### config.mk
export PLATFORM = ihp-sg13g2
export DESIGN_NAME = traffic_light_controller
export DESIGN_NICKNAME = d
export VERILOG_FILES = /design/src/rtl/traffic_light_controller.sv
export SDC_FILE = /design/constraint.sdc
export NUM_CORES = 1
export LEC_CHECK = 0
export ABC_CLOCK_PERIOD_IN_PS = 900
export BUFFER_PORTS_ARGS = -buffer_cell sg13g2_buf_4
export CAP_MARGIN = 20
export CORE_AREA = 20 20 83 86
export DETAILED_ROUTE_END_ITERATION = 8
export DIE_AREA = 0 0 103 106
export PLACE_DENSITY_LB_ADDON = 0.1
export SYNTH_ARGS = -nofsm -noshare
export SYNTH_HDL_FRONTEND = slang
export SYNTH_SLANG_ARGS = --single-unit
### constraint.sdc
create_clock -name clk -period 0.9 [get_ports clk]
set_input_delay 0.045 -clock clk [delete_from_list [all_inputs] [get_ports clk]]
set_output_delay 0.045 -clock clk [all_outputs]
set_load 0.01 [all_outputs]
### src/rtl/traffic_light_controller.sv
// Two-road intersection light controller: timed Moore FSM cycling
// main green/yellow/all-red then side green/yellow/all-red.
module traffic_light_controller #(
  parameter int CNT_W         = 8,
  parameter int T_MAIN_GREEN  = 8,
  parameter int T_MAIN_YELLOW = 3,
  parameter int T_SIDE_GREEN  = 5,
  parameter int T_SIDE_YELLOW = 3,
  parameter int T_ALL_RED     = 1
) (
  input  logic clk,
  input  logic rst,
  output logic MR,
  output logic MY,
  output logic MG,
  output logic SR,
  output logic SY,
  output logic SG
);

  typedef enum logic [2:0] {
    MAIN_GREEN  = 3'd0,
    MAIN_YELLOW = 3'd1,
    ALL_RED_1   = 3'd2,
    SIDE_GREEN  = 3'd3,
    SIDE_YELLOW = 3'd4,
    ALL_RED_2   = 3'd5
  } state_t;

  // Terminal count per phase; a zero duration is treated as one cycle.
  function automatic logic [CNT_W-1:0] lim(input int t);
    return (t <= 1) ? '0 : CNT_W'(t - 1);
  endfunction

  localparam logic [CNT_W-1:0] L_MG = lim(T_MAIN_GREEN);
  localparam logic [CNT_W-1:0] L_MY = lim(T_MAIN_YELLOW);
  localparam logic [CNT_W-1:0] L_SG = lim(T_SIDE_GREEN);
  localparam logic [CNT_W-1:0] L_SY = lim(T_SIDE_YELLOW);
  localparam logic [CNT_W-1:0] L_AR = lim(T_ALL_RED);

  state_t           r_state;
  logic [CNT_W-1:0] r_timer;
  state_t           w_next;
  logic [CNT_W-1:0] w_lim;
  logic             w_legal;
  logic             w_adv;

  always_comb begin
    w_next  = MAIN_GREEN;
    w_lim   = '0;
    w_legal = 1'b1;
    case (r_state)
      MAIN_GREEN:  begin w_next = MAIN_YELLOW; w_lim = L_MG; end
      MAIN_YELLOW: begin w_next = ALL_RED_1;   w_lim = L_MY; end
      ALL_RED_1:   begin w_next = SIDE_GREEN;  w_lim = L_AR; end
      SIDE_GREEN:  begin w_next = SIDE_YELLOW; w_lim = L_SG; end
      SIDE_YELLOW: begin w_next = ALL_RED_2;   w_lim = L_SY; end
      ALL_RED_2:   begin w_next = MAIN_GREEN;  w_lim = L_AR; end
      default:     begin w_next = MAIN_GREEN;  w_legal = 1'b0; end
    endcase
  end

  // Illegal encodings recover on the very next edge regardless of timer.
  assign w_adv = !w_legal || (r_timer == w_lim);

  always_ff @(posedge clk or negedge rst) begin
    if (!rst) begin
      r_state <= MAIN_GREEN;
      r_timer <= '0;
    end else if (w_adv) begin
      r_state <= w_next;
      r_timer <= '0;
    end else begin
      r_timer <= r_timer + CNT_W'(1);
    end
  end

  always_comb begin
    MR = 1'b1;
    MY = 1'b0;
    MG = 1'b0;
    SR = 1'b1;
    SY = 1'b0;
    SG = 1'b0;
    case (r_state)
      MAIN_GREEN:  begin MR = 1'b0; MG = 1'b1; end
      MAIN_YELLOW: begin MR = 1'b0; MY = 1'b1; end
      SIDE_GREEN:  begin SR = 1'b0; SG = 1'b1; end
      SIDE_YELLOW: begin SR = 1'b0; SY = 1'b1; end
      default:     ;
    endcase
  end

endmodule

==> impl_results.md, run 1 <==
- ANT nets after route: 0
- Initial antenna violation count: 0
- Number of global-route vias before repair: 644
- Crit path DAT: roughly 1.1 ns
- Layout cell share with drive strength beyond 1: between 30% and 40%
- Drt drc: 0
- R2R cell count: 8
- Total Power: between 0.0008 and 0.0009 W
- FMAX: ~0.97 GHz
- Power per cell area: roughly 530 nW/µm²
- Hold buffer count at CTS: 0
- Worst vdd ir: roughly 3300 µV
- Final setup margin: -0.130 ns
- DR WL/cell: between 15 and 20 µm
- Max-slew violation count: 0
- Commonest non-fill, non-tap cells in the layout: 29 x buf_1, 10 x buf_2, 8 x dfrbpq_2
- Post-DP HPWL: ~1.7 mm
- Tmin final: 1.03 ns
- Number of setup violations in the final report: 11
- Final Hold Vio Count: 0
- Net Switching: 0.000124 W
- Fin crit share: 114%
- Cells after synthesis: 69
- Clock power frac: between 20% and 30%
- Worst Path Max Fanout: 4
- Syn_area_per_cell: roughly 16 µm²
- Kind of critical path: flop to flop
- CP max stage delay: roughly 0.23 ns
- Final WL: 2.29 mm
- First-pass GRT wire length: 3.61 mm
- Top cells by area, synth: dfrbpq_1 48%, nor2_1 7.0%, a21oi_1 4.0%, xnor2_1 3.8%, xor2_1 3.8%
- Synth unique cells: 26
- Clock Latency Late Sink: 0.17 ns
- Clock sinks: 11
- Outcome: finished, violations left
- H-tree lvl count: 1
- Internal power: slightly above 0.0007 W
- Total CTS buffers: 3
- Warnings from Yosys: 1
- Routed vias/inst: approximately 5.2
- Final Instance Area: between 1500 and 2000 µm²
- Chip Height: approximately 110 µm
- Standard-cell rows: 16
- Routed length on Metal2: 1.29 mm
- Initial Util: a little under a third
- Die extent in x: 103 µm
- Worst Skew: about 0.0055 ns
- Slew @ Worst Pin: 0.161 ns
- Comb power frac: 1.2%
- Area delta synth->final: 40.2%
- Final core occ: between 40% and 50%
- Core ar.: ~3800 µm²
- Failing checks: setup timing
- Post-synth top area cell: dfrbpq_1
- Cell Area, Placed: around 1400 µm²
- Total number of vias: 593
- Syn Nets: 71
- I/O Buffers: 7
- Leak: 144 nW
- Required @ worst endpoint: approximately 0.95 ns
- Largest net degree at the start of global routing: 8
- Hold Slack: between 0.07 and 0.08 ns
- Tap cells: 0
- Total Routing Usage GR: 3.03%
- Clk Tree Root Cell: buf_2
- Synth top area share: 47.5%
- Clock-pin transition on the worst setup and hold timing paths: roughly 0.080 ns
- CTS tree: built
- Initial DRC count: 47
- Max_slew headroom: between 90 and 100%
- DR WL Metal3: ~980 µm
- Fin nets: 118
- # Max-Cap Violations: 0
- Startpoint Class: flop
- Die Area: about 11000 µm²
- Metal4 routed WL: between 15 and 20 µm
- Syn Std Cell Area: around 1100 µm²
- Switch share: 14.7%
- Routability Congestion: ~0.45
- Antenna Cells: 0
- Register area share after synthesis: a little under half
- Reg power frac: roughly 77%
- # IOs: 8
- RSZ-0062 raised after global routing: yes
- Worst slack, placed: -0.130 ns
- Worst min path class: input port to asynchronous set/reset pin
- Seq cells post-synth: 11
- Slowest cell on crit path: dfrbpq_2
- Pins over their fanout limit: 0
- Clk buf depth: 2
- Leading cell type in the layout, fill and taps excluded: buf_1
- TritonRoute pass-1 iters: 2
- CP endpoint kind: flop
- Global route overflow: 0
- Critical path, cell by cell: buf_8, o21ai_1, nand4_1, nand3_1, buf_1, buf_1, o21ai_1, a22oi_1
-- state kept, by name, summed over array words and instances, names as in the netlist --
signal,count
r_state,3
r_timer,8
-- worst max-delay path: cells and delay by family (launching register included) --
kind | cells | cell delay [ns]
buffers and inverters | 3 | 0.24
DFF | 1 | 0.23
and+or+nand+nor | 2 | 0.22
AOI/OAI and AO/OA | 3 | 0.23
-- cell families after synthesis --
family / Yosys count / synth area share [%]
mux: 1 / 1.60
buf+inv: 6 / 5.28
compound gates: 10 / 8.64
flops: 11 / 47.5
xor+xnor: 6 / 7.68
simple gates: 35 / 29.3
-- synth_stat cells --
library cell and count:
dfrbpq_1 11, nor2_1 11, a21oi_1 5, nand2_1 5, inv_1 4, nand2b_1 4
nand3_1 3, o21ai_1 3, xnor2_1 3, xor2_1 3, and4_1 2, a221oi_1 1
a22oi_1 1, and2_1 1, buf_4 1, buf_8 1, mux2_1 1, nand3b_1 1
nand4_1 1, nor2_2 1, nor2b_1 1, nor2b_2 1, nor4_1 1, nor4_2 1
or2_2 1, or3_2 1
-- cell type report --
| class | instances | area (µm²) |
|---|---|---|
| multi-input cells | 52 | 582 |
| fillers | 247 | 2180 |
| clock buffers | 3 | 27.2 |
| clock inverters | 1 | 5.44 |
| repair buffers | 44 | 399 |
| inverters | 4 | 21.8 |
| flip-flops and latches | 11 | 553 |
-- layer usage --
layer / global-route usage (%) / part of all wire (%)
Metal2: 7.82 / 56
Metal3: 4.77 / 43
Metal4: 0 / 0.70
Metal5: 0 / 0
-- stage by stage --
| stage | cells | setup TNS (ns) |
|---|---|---|
| floorplan | 69 | -0.304 |
| global placement | 106 | -1.07 |
| detailed placement | 106 | -1.15 |
| CTS | 112 | -1.12 |
| global route | 115 | -2.06 |
| finish | 115 | -1.27 |
-- power by group through the flow --
stage | Clock, W | Sequential [W] | Combinational (W)
final | 0.000187 | 0.000646 | 0.00000969
after global routing | 0.000208 | 0.000644 | 0.0000106
after CTS | 0.000195 | 0.000641 | 0.00000999
after detailed placement | 0 | 0.000654 | 0.0000100
after global placement | 0 | 0.000654 | 0.0000101
after floorplan | 0 | 0.000654 | 0.00000000789
-- worst paths after layout --
kind                                         from                     end  slack [ns]
max                        r_state[0]$_DFFE_PN0P_  r_state[0]$_DFFE_PN0P_       -0.13
min                                           rst    r_timer[3]$_DFF_PN0_        0.08
max reg2reg                r_state[0]$_DFFE_PN0P_  r_state[0]$_DFFE_PN0P_       -0.13
min reg2reg                  r_timer[4]$_DFF_PN0_    r_timer[4]$_DFF_PN0_        0.37
max in group asynchronous                     rst    r_timer[7]$_DFF_PN0_        0.59
min in group clk             r_timer[4]$_DFF_PN0_    r_timer[4]$_DFF_PN0_        0.37
-- repair_timing --
item	4_1_cts	5_1_grt
pin swaps	8	4
setup endpoints to repair	11	14
gates resized for setup	4	15
setup buffers	2	3
(Power assumes the default switching activity.)
==> run 2: changes to the inputs <==
CTS_BUF_LIST = sg13g2_buf_8   (was not set)
GPL_TIMING_DRIVEN = 1   (was not set)
==> run 2 against run 1 <==
Core utilization rose by 0.87 points; clock power up 110%; first-iteration DRC count is 19% lower; die area did not move; count of clock-buffer cells in the layout is the same; largest power group unchanged; the run still ends with setup timing unresolved.
==> impl_results.md, run 2 (same netlist as run 1, synthesis figures left out) <==
- First-pass GRT wire length: about 3.8 mm
- Kind of critical path: flop to flop
- Initial Util: between 30% and 40%
- Hold buffer count at CTS: 0
- Max-slew violation count: 0
- Worst min path class: input port to asynchronous set/reset pin
- FF+latch area: between 500 and 600 µm²
- Commonest non-fill, non-tap cells in the layout: 28 x buf_1, 8 x nor2_1, 8 x buf_2
- Routed vias/inst: just over 5
- Crit path DAT: 1.00 ns
- Outcome: finished, violations left
- FMAX: roughly 1.0 GHz
- Pins over their fanout limit: 0
- Startpoint Class: flop
- Tap cells: 0
- Clk buf depth: 2
- Worst Skew: between 0.002 and 0.0025 ns
- Metal4 routed WL: approximately 20 µm
- Die Area: between 10000 and 15000 µm²
- Layout cell share with drive strength beyond 1: 33.9%
- Chip Height: 106 µm
- DR WL Metal3: 967 µm
- Hold Slack: roughly 0.13 ns
- Final Hold Vio Count: 0
- Biggest registers after layout: r_timer (8), r_state (3)
- Worst Path Max Fanout: 4
- Failing checks: setup timing
- Setup TNS: -0.989 ns
- Total Routing Usage GR: approximately 3.2%
- Leading cell type in the layout, fill and taps excluded: buf_1
- Clock sinks: 11
- Initial antenna violation count: 0
- # Max-Cap Violations: 0
- RSZ-0062 raised after global routing: yes
- Post-DP HPWL: between 1.5 and 2 mm
- H-tree lvl count: 1
- Final core occ: a little over two fifths
- Power per cell area: 647 nW/µm²
- Slowest cell on crit path: dfrbpq_2
- Number of global-route vias before repair: between 600 and 700
- Max FFs per register: 8
- Final WL: between 2 and 2.5 mm
- Drt drc: 0
- Clk Tree Root Cell: buf_8
- Required @ worst endpoint: about 0.9 ns
- Fillers: 242
- Standard-cell rows: 16
- Largest Register: r_timer
- Clock Latency Late Sink: 0.13 ns
- Final setup margin: -0.0945 ns
- Total Power: 0.00105 W
- Slew @ Worst Pin: between 0.2 and 0.25 ns
- Total CTS buffers: 3
- Critical path, cell by cell: buf_8, nand3b_1, nand4_1, nand3_1, buf_2, or3_2, a22oi_1
- DR WL/cell: roughly 20 µm
- Max_slew headroom: 91.6%
- Routability Congestion: around 0.45
- Leak: between 100 and 150 nW
- CP max stage delay: around 0.21 ns
- Area delta synth->final: 43.0%
- Fin crit share: 110%
- Routed length on Metal2: approximately 1.3 mm
- Largest net degree at the start of global routing: 8
- Worst vdd ir: 3440 µV
- Antenna Cells: 0
- CTS tree: built
- I/O Buffers: 7
- Initial DRC count: 38
- Fin nets: around 120
- Total number of vias: 590
- Area of the multi-input gates: 572 µm²
- Die extent in x: 103 µm
- Core ar.: around 3800 µm²
- Global route overflow: 0
- Clock-pin transition on the worst setup and hold timing paths: 0.03 ns
- Number of setup violations in the final report: 13
- TritonRoute pass-1 iters: 4
- CP endpoint kind: flop
- ANT nets after route: 0
- Tmin final: 0.994 ns
- # IOs: 8
run 2: cell count changes in the layout (fill, tap and decap cells not counted):
cell,previous run,this run
nand2_1,4,5
dfrbpq_1,3,4
nand2_2,1,0
nor2_1,6,8
buf_8,1,4
buf_2,10,8
nor2_2,6,4
dfrbpq_2,8,7
buf_1,29,28
run 2: final cells by class:
class,instances,area share (%)
multi-input cells,52,35.2
flip-flops and latches,11,34.0
repair buffers,44,24.7
clock buffers,3,4.36
inverters,4,1.34
clock inverters,1,0.336
run 2: per-stage QoR:
stage                     setup slack (ns)  cell area (µm²)  instances
after global placement              -0.123             1450        106
after detailed placement            -0.130             1450        106
final                              -0.0945             1620        115
after global routing                -0.186             1620        115
after floorplan                    -0.0323             1140         69
after CTS                          -0.0971             1560        111
run 2: worst paths after layout:
check | start | to | slack, ns | depth (start not counted)
min reg2reg | r_timer[4]$_DFF_PN0_ | r_timer[4]$_DFF_PN0_ | 0.36 | 2
min in group clk | r_timer[4]$_DFF_PN0_ | r_timer[4]$_DFF_PN0_ | 0.36 | 2
min | rst | r_timer[3]$_DFF_PN0_ | 0.13 | 1
max reg2reg | r_state[0]$_DFFE_PN0P_ | r_state[0]$_DFFE_PN0P_ | -0.09 | 7
max | r_state[0]$_DFFE_PN0P_ | r_state[0]$_DFFE_PN0P_ | -0.09 | 7
max in group asynchronous | rst | r_state[1]$_DFFE_PN0P_ | 0.55 | 2
run 2: critical path, delay by kind of cell, from the launching register on:
| kind | cells | cell delay (ns) |
|---|---|---|
| flip-flops | 1 | 0.21 |
| buffers and inverters | 2 | 0.18 |
| AO/OA/AOI/OAI | 1 | 0.06 |
| AND/OR/NAND/NOR | 4 | 0.42 |
run 2: per-layer routing:
layer	track usage, %	up-vias	part of all wire [%]
Metal1	-	339	-
Metal2	8.32	246	57
Metal3	4.94	5	42
Metal4	0	0	0.87
Metal5	0	-	0
run 2: timing repair:
item,in CTS,in global routing
pin swaps,5,4
setup buffers,1,5
resized for setup,6,10
endpoints found under the setup margin,11,12
run 2: power breakdown:
group / switching, W / internal [W]
Sequential: 0 / 0.000653
Clock: 0.000137 / 0.000249
Combinational: 0.00000680 / 0.00000278
==> run 3: changes to the inputs <==
ABC_CLOCK_PERIOD_IN_PS = 1100   (was 900)
clock period = 1.1 ns   (was 0.9 ns; I/O delays follow)
==> run 3 against run 2 <==
The flow now finishes without violations; cell area down 15%; sequential power down 19%; via count decreased by 12%; die area unchanged; critical path depth is 1 lower; register-to-register slack better by 0.15 ns; clock power fell by 21%; count of clock-buffer cells in the layout did not move; non-clock buffer count is 24 lower; setup slack improved by 0.15 ns; first-iteration DRC count decreased by 16%.
==> impl_results.md, run 3 (same netlist as run 1, synthesis figures left out) <==
- Outcome: finished clean
- Post-DP HPWL: approximately 1.5 mm
- Initial Util: roughly 30%
- Fillers: between 200 and 300
- R2R cell count: 6
- Largest Register: r_timer
- Die extent in x: approximately 100 µm
- RR Endpoint: r_state[0]$_DFFE_PN0P_
- Routability Congestion: around 0.46
- Max-slew violation count: 0
- Core ar.: roughly 3800 µm²
- Standard-cell rows: 16
- Number of setup violations in the final report: 0
- Final core occ: a little over a third
- Chip Height: between 100 and 150 µm
- Pins over their fanout limit: 0
- Max_slew headroom: slightly above 90%
- Net Switching: around 0.00011 W
- Worst Path Max Fanout: 3
- Commonest non-fill, non-tap cells in the layout: 11 x nor2_1, 11 x buf_1, 8 x dfrbpq_1
- Routed length on Metal2: 1.21 mm
- Clk Tree Root Cell: buf_8
- DR WL Metal3: ~800 µm
- Clock-pin transition on the worst setup and hold timing paths: around 0.030 ns
- DR top layer: Metal4
- Tmin final: roughly 1.0 ns
- Switch share: 12.7%
- H-tree lvl count: 1
- Initial DRC count: 32
- Worst Skew: around 0.0023 ns
- Worst vdd ir: around 2800 µV
- Largest net degree at the start of global routing: 9
- Fin crit share: a little over nine tenths
- FF+latch area: between 500 and 600 µm²
- Leak: 154 nW
- Reg power frac: between 60% and 70%
- Worst min path class: input port to asynchronous set/reset pin
- Total Routing Usage GR: between 2 and 3%
- Crit path DAT: 1.04 ns
- Routed vias/inst: around 5.7
- Startpoint Class: flop
- DR WL/cell: around 22 µm
- Area of the multi-input gates: around 540 µm²
- Internal power: approximately 0.00074 W
- Area delta synth->final: 21.4%
- First-pass GRT wire length: 3.11 mm
- Global route overflow: 0
- ANT nets after route: 0
- Total CTS buffers: 3
- RSZ-0062 raised after global routing: yes
- R2R setup slack: approximately 0.056 ns
- Tap cells: 0
- Slew @ Worst Pin: approximately 0.18 ns
- Max FFs per register: 8
- TritonRoute pass-1 iters: 4
- Die Area: 10900 µm²
- Final Hold Vio Count: 0
- Metal4 routed WL: approximately 3 µm
- Clock power frac: a little over a third
- # IOs: 8
- CP endpoint kind: flop
- Comb power frac: 0.9%
- Final WL: 2.01 mm
- Kind of critical path: flop to flop
- # Max-Cap Violations: 0
- Clk buf depth: 2
- Final setup margin: around 0.056 ns
- Fin nets: 94
- CTS tree: built
- Clock Latency Late Sink: between 0.1 and 0.15 ns
- Critical register-to-register path startpoint: r_timer[6]$_DFF_PN0_
- FMAX: approximately 0.96 GHz
- Clock sinks: 11
- Worst slack, placed: approximately 0.014 ns
- Total number of vias: 521
- Drt drc: 0
- Required @ worst endpoint: 1.10 ns
- Biggest registers after layout: r_timer (8), r_state (3)
- I/O Buffers: 7
- Antenna Cells: 0
- Layout cell share with drive strength beyond 1: a little over a fifth
- Initial antenna violation count: 0
- Number of global-route vias before repair: ~500
- Power per cell area: just over 600 nW/µm²
-- run 3: repair_timing --
item | in CTS | in global routing
endpoints found under the setup margin | 0 | 10
gates resized for setup | 0 | 5
hold buffers | 0 | 0
hold endpoints to repair | 0 | 0
setup buffers | 0 | 3
-- run 3: worst max path at each step --
stage / endpoint / start / depth (start not counted) / slack [ns]
6_report: r_state[0]$_DFFE_PN0P_ / r_timer[6]$_DFF_PN0_ / 6 / 0.06
5_1_grt: r_timer[4]$_DFF_PN0_ / r_timer[6]$_DFF_PN0_ / 6 / -0.03
4_1_cts: r_timer[6]$_DFF_PN0_ / r_timer[3]$_DFF_PN0_ / 6 / 0.01
3_5_place_dp: r_timer[5]$_DFF_PN0_ / r_timer[6]$_DFF_PN0_ / 6 / 0.01
3_3_place_gp: r_state[0]$_DFFE_PN0P_ / r_timer[3]$_DFF_PN0_ / 6 / 0.03
2_1_floorplan: r_timer[2]$_DFF_PN0_ / r_state[2]$_DFFE_PN0P_ / 6 / 0.13
-- run 3: layout make-up --
cell class | instances | share of cell area [%]
Timing Repair Buffer | 20 | 14.5
Sequential cell | 11 | 39.5
Clock buffer | 3 | 5.14
Multi-Input combinational cell | 52 | 38.9
Inverter | 4 | 1.58
Clock inverter | 1 | 0.395
-- run 3: layer usage --
layer	vias to the layer above	global-route usage [%]
Metal1	288	-
Metal2	231	7.22
Metal3	2	3.79
Metal4	0	0
Metal5	-	0
-- run 3: power groups by stage --
stage | clock network (W) | logic [W] | registers [W]
4_1_cts | 0.000313 | 0.00000800 | 0.000530
3_5_place_dp | 0 | 0.00000801 | 0.000534
6_report | 0.000305 | 0.00000769 | 0.000531
5_1_grt | 0.000327 | 0.00000843 | 0.000530
2_1_floorplan | 0 | 0.00000000791 | 0.000534
3_3_place_gp | 0 | 0.00000817 | 0.000534
-- run 3: through the flow --
step / total power [W] / TNS, ns / hold slack (ns) / cells / area, µm²
floorplan: 0.000534 / 0 / 0.152 / 69 / 1130
global placement: 0.000542 / 0 / 0.267 / 84 / 1270
detailed placement: 0.000542 / 0 / 0.266 / 84 / 1270
CTS: 0.000851 / 0 / 0.134 / 88 / 1350
global route: 0.000866 / -0.156 / 0.133 / 91 / 1380
finish: 0.000844 / 0 / 0.133 / 91 / 1380
-- run 3: critical path: stages (launching register included) --
cell and delay, ns:
dfrbpq_2 0.19, nor4_2 0.14, nor2b_2 0.15, nand3_1 0.11, buf_1 0.10, or3_2 0.16, a22oi_1 0.07
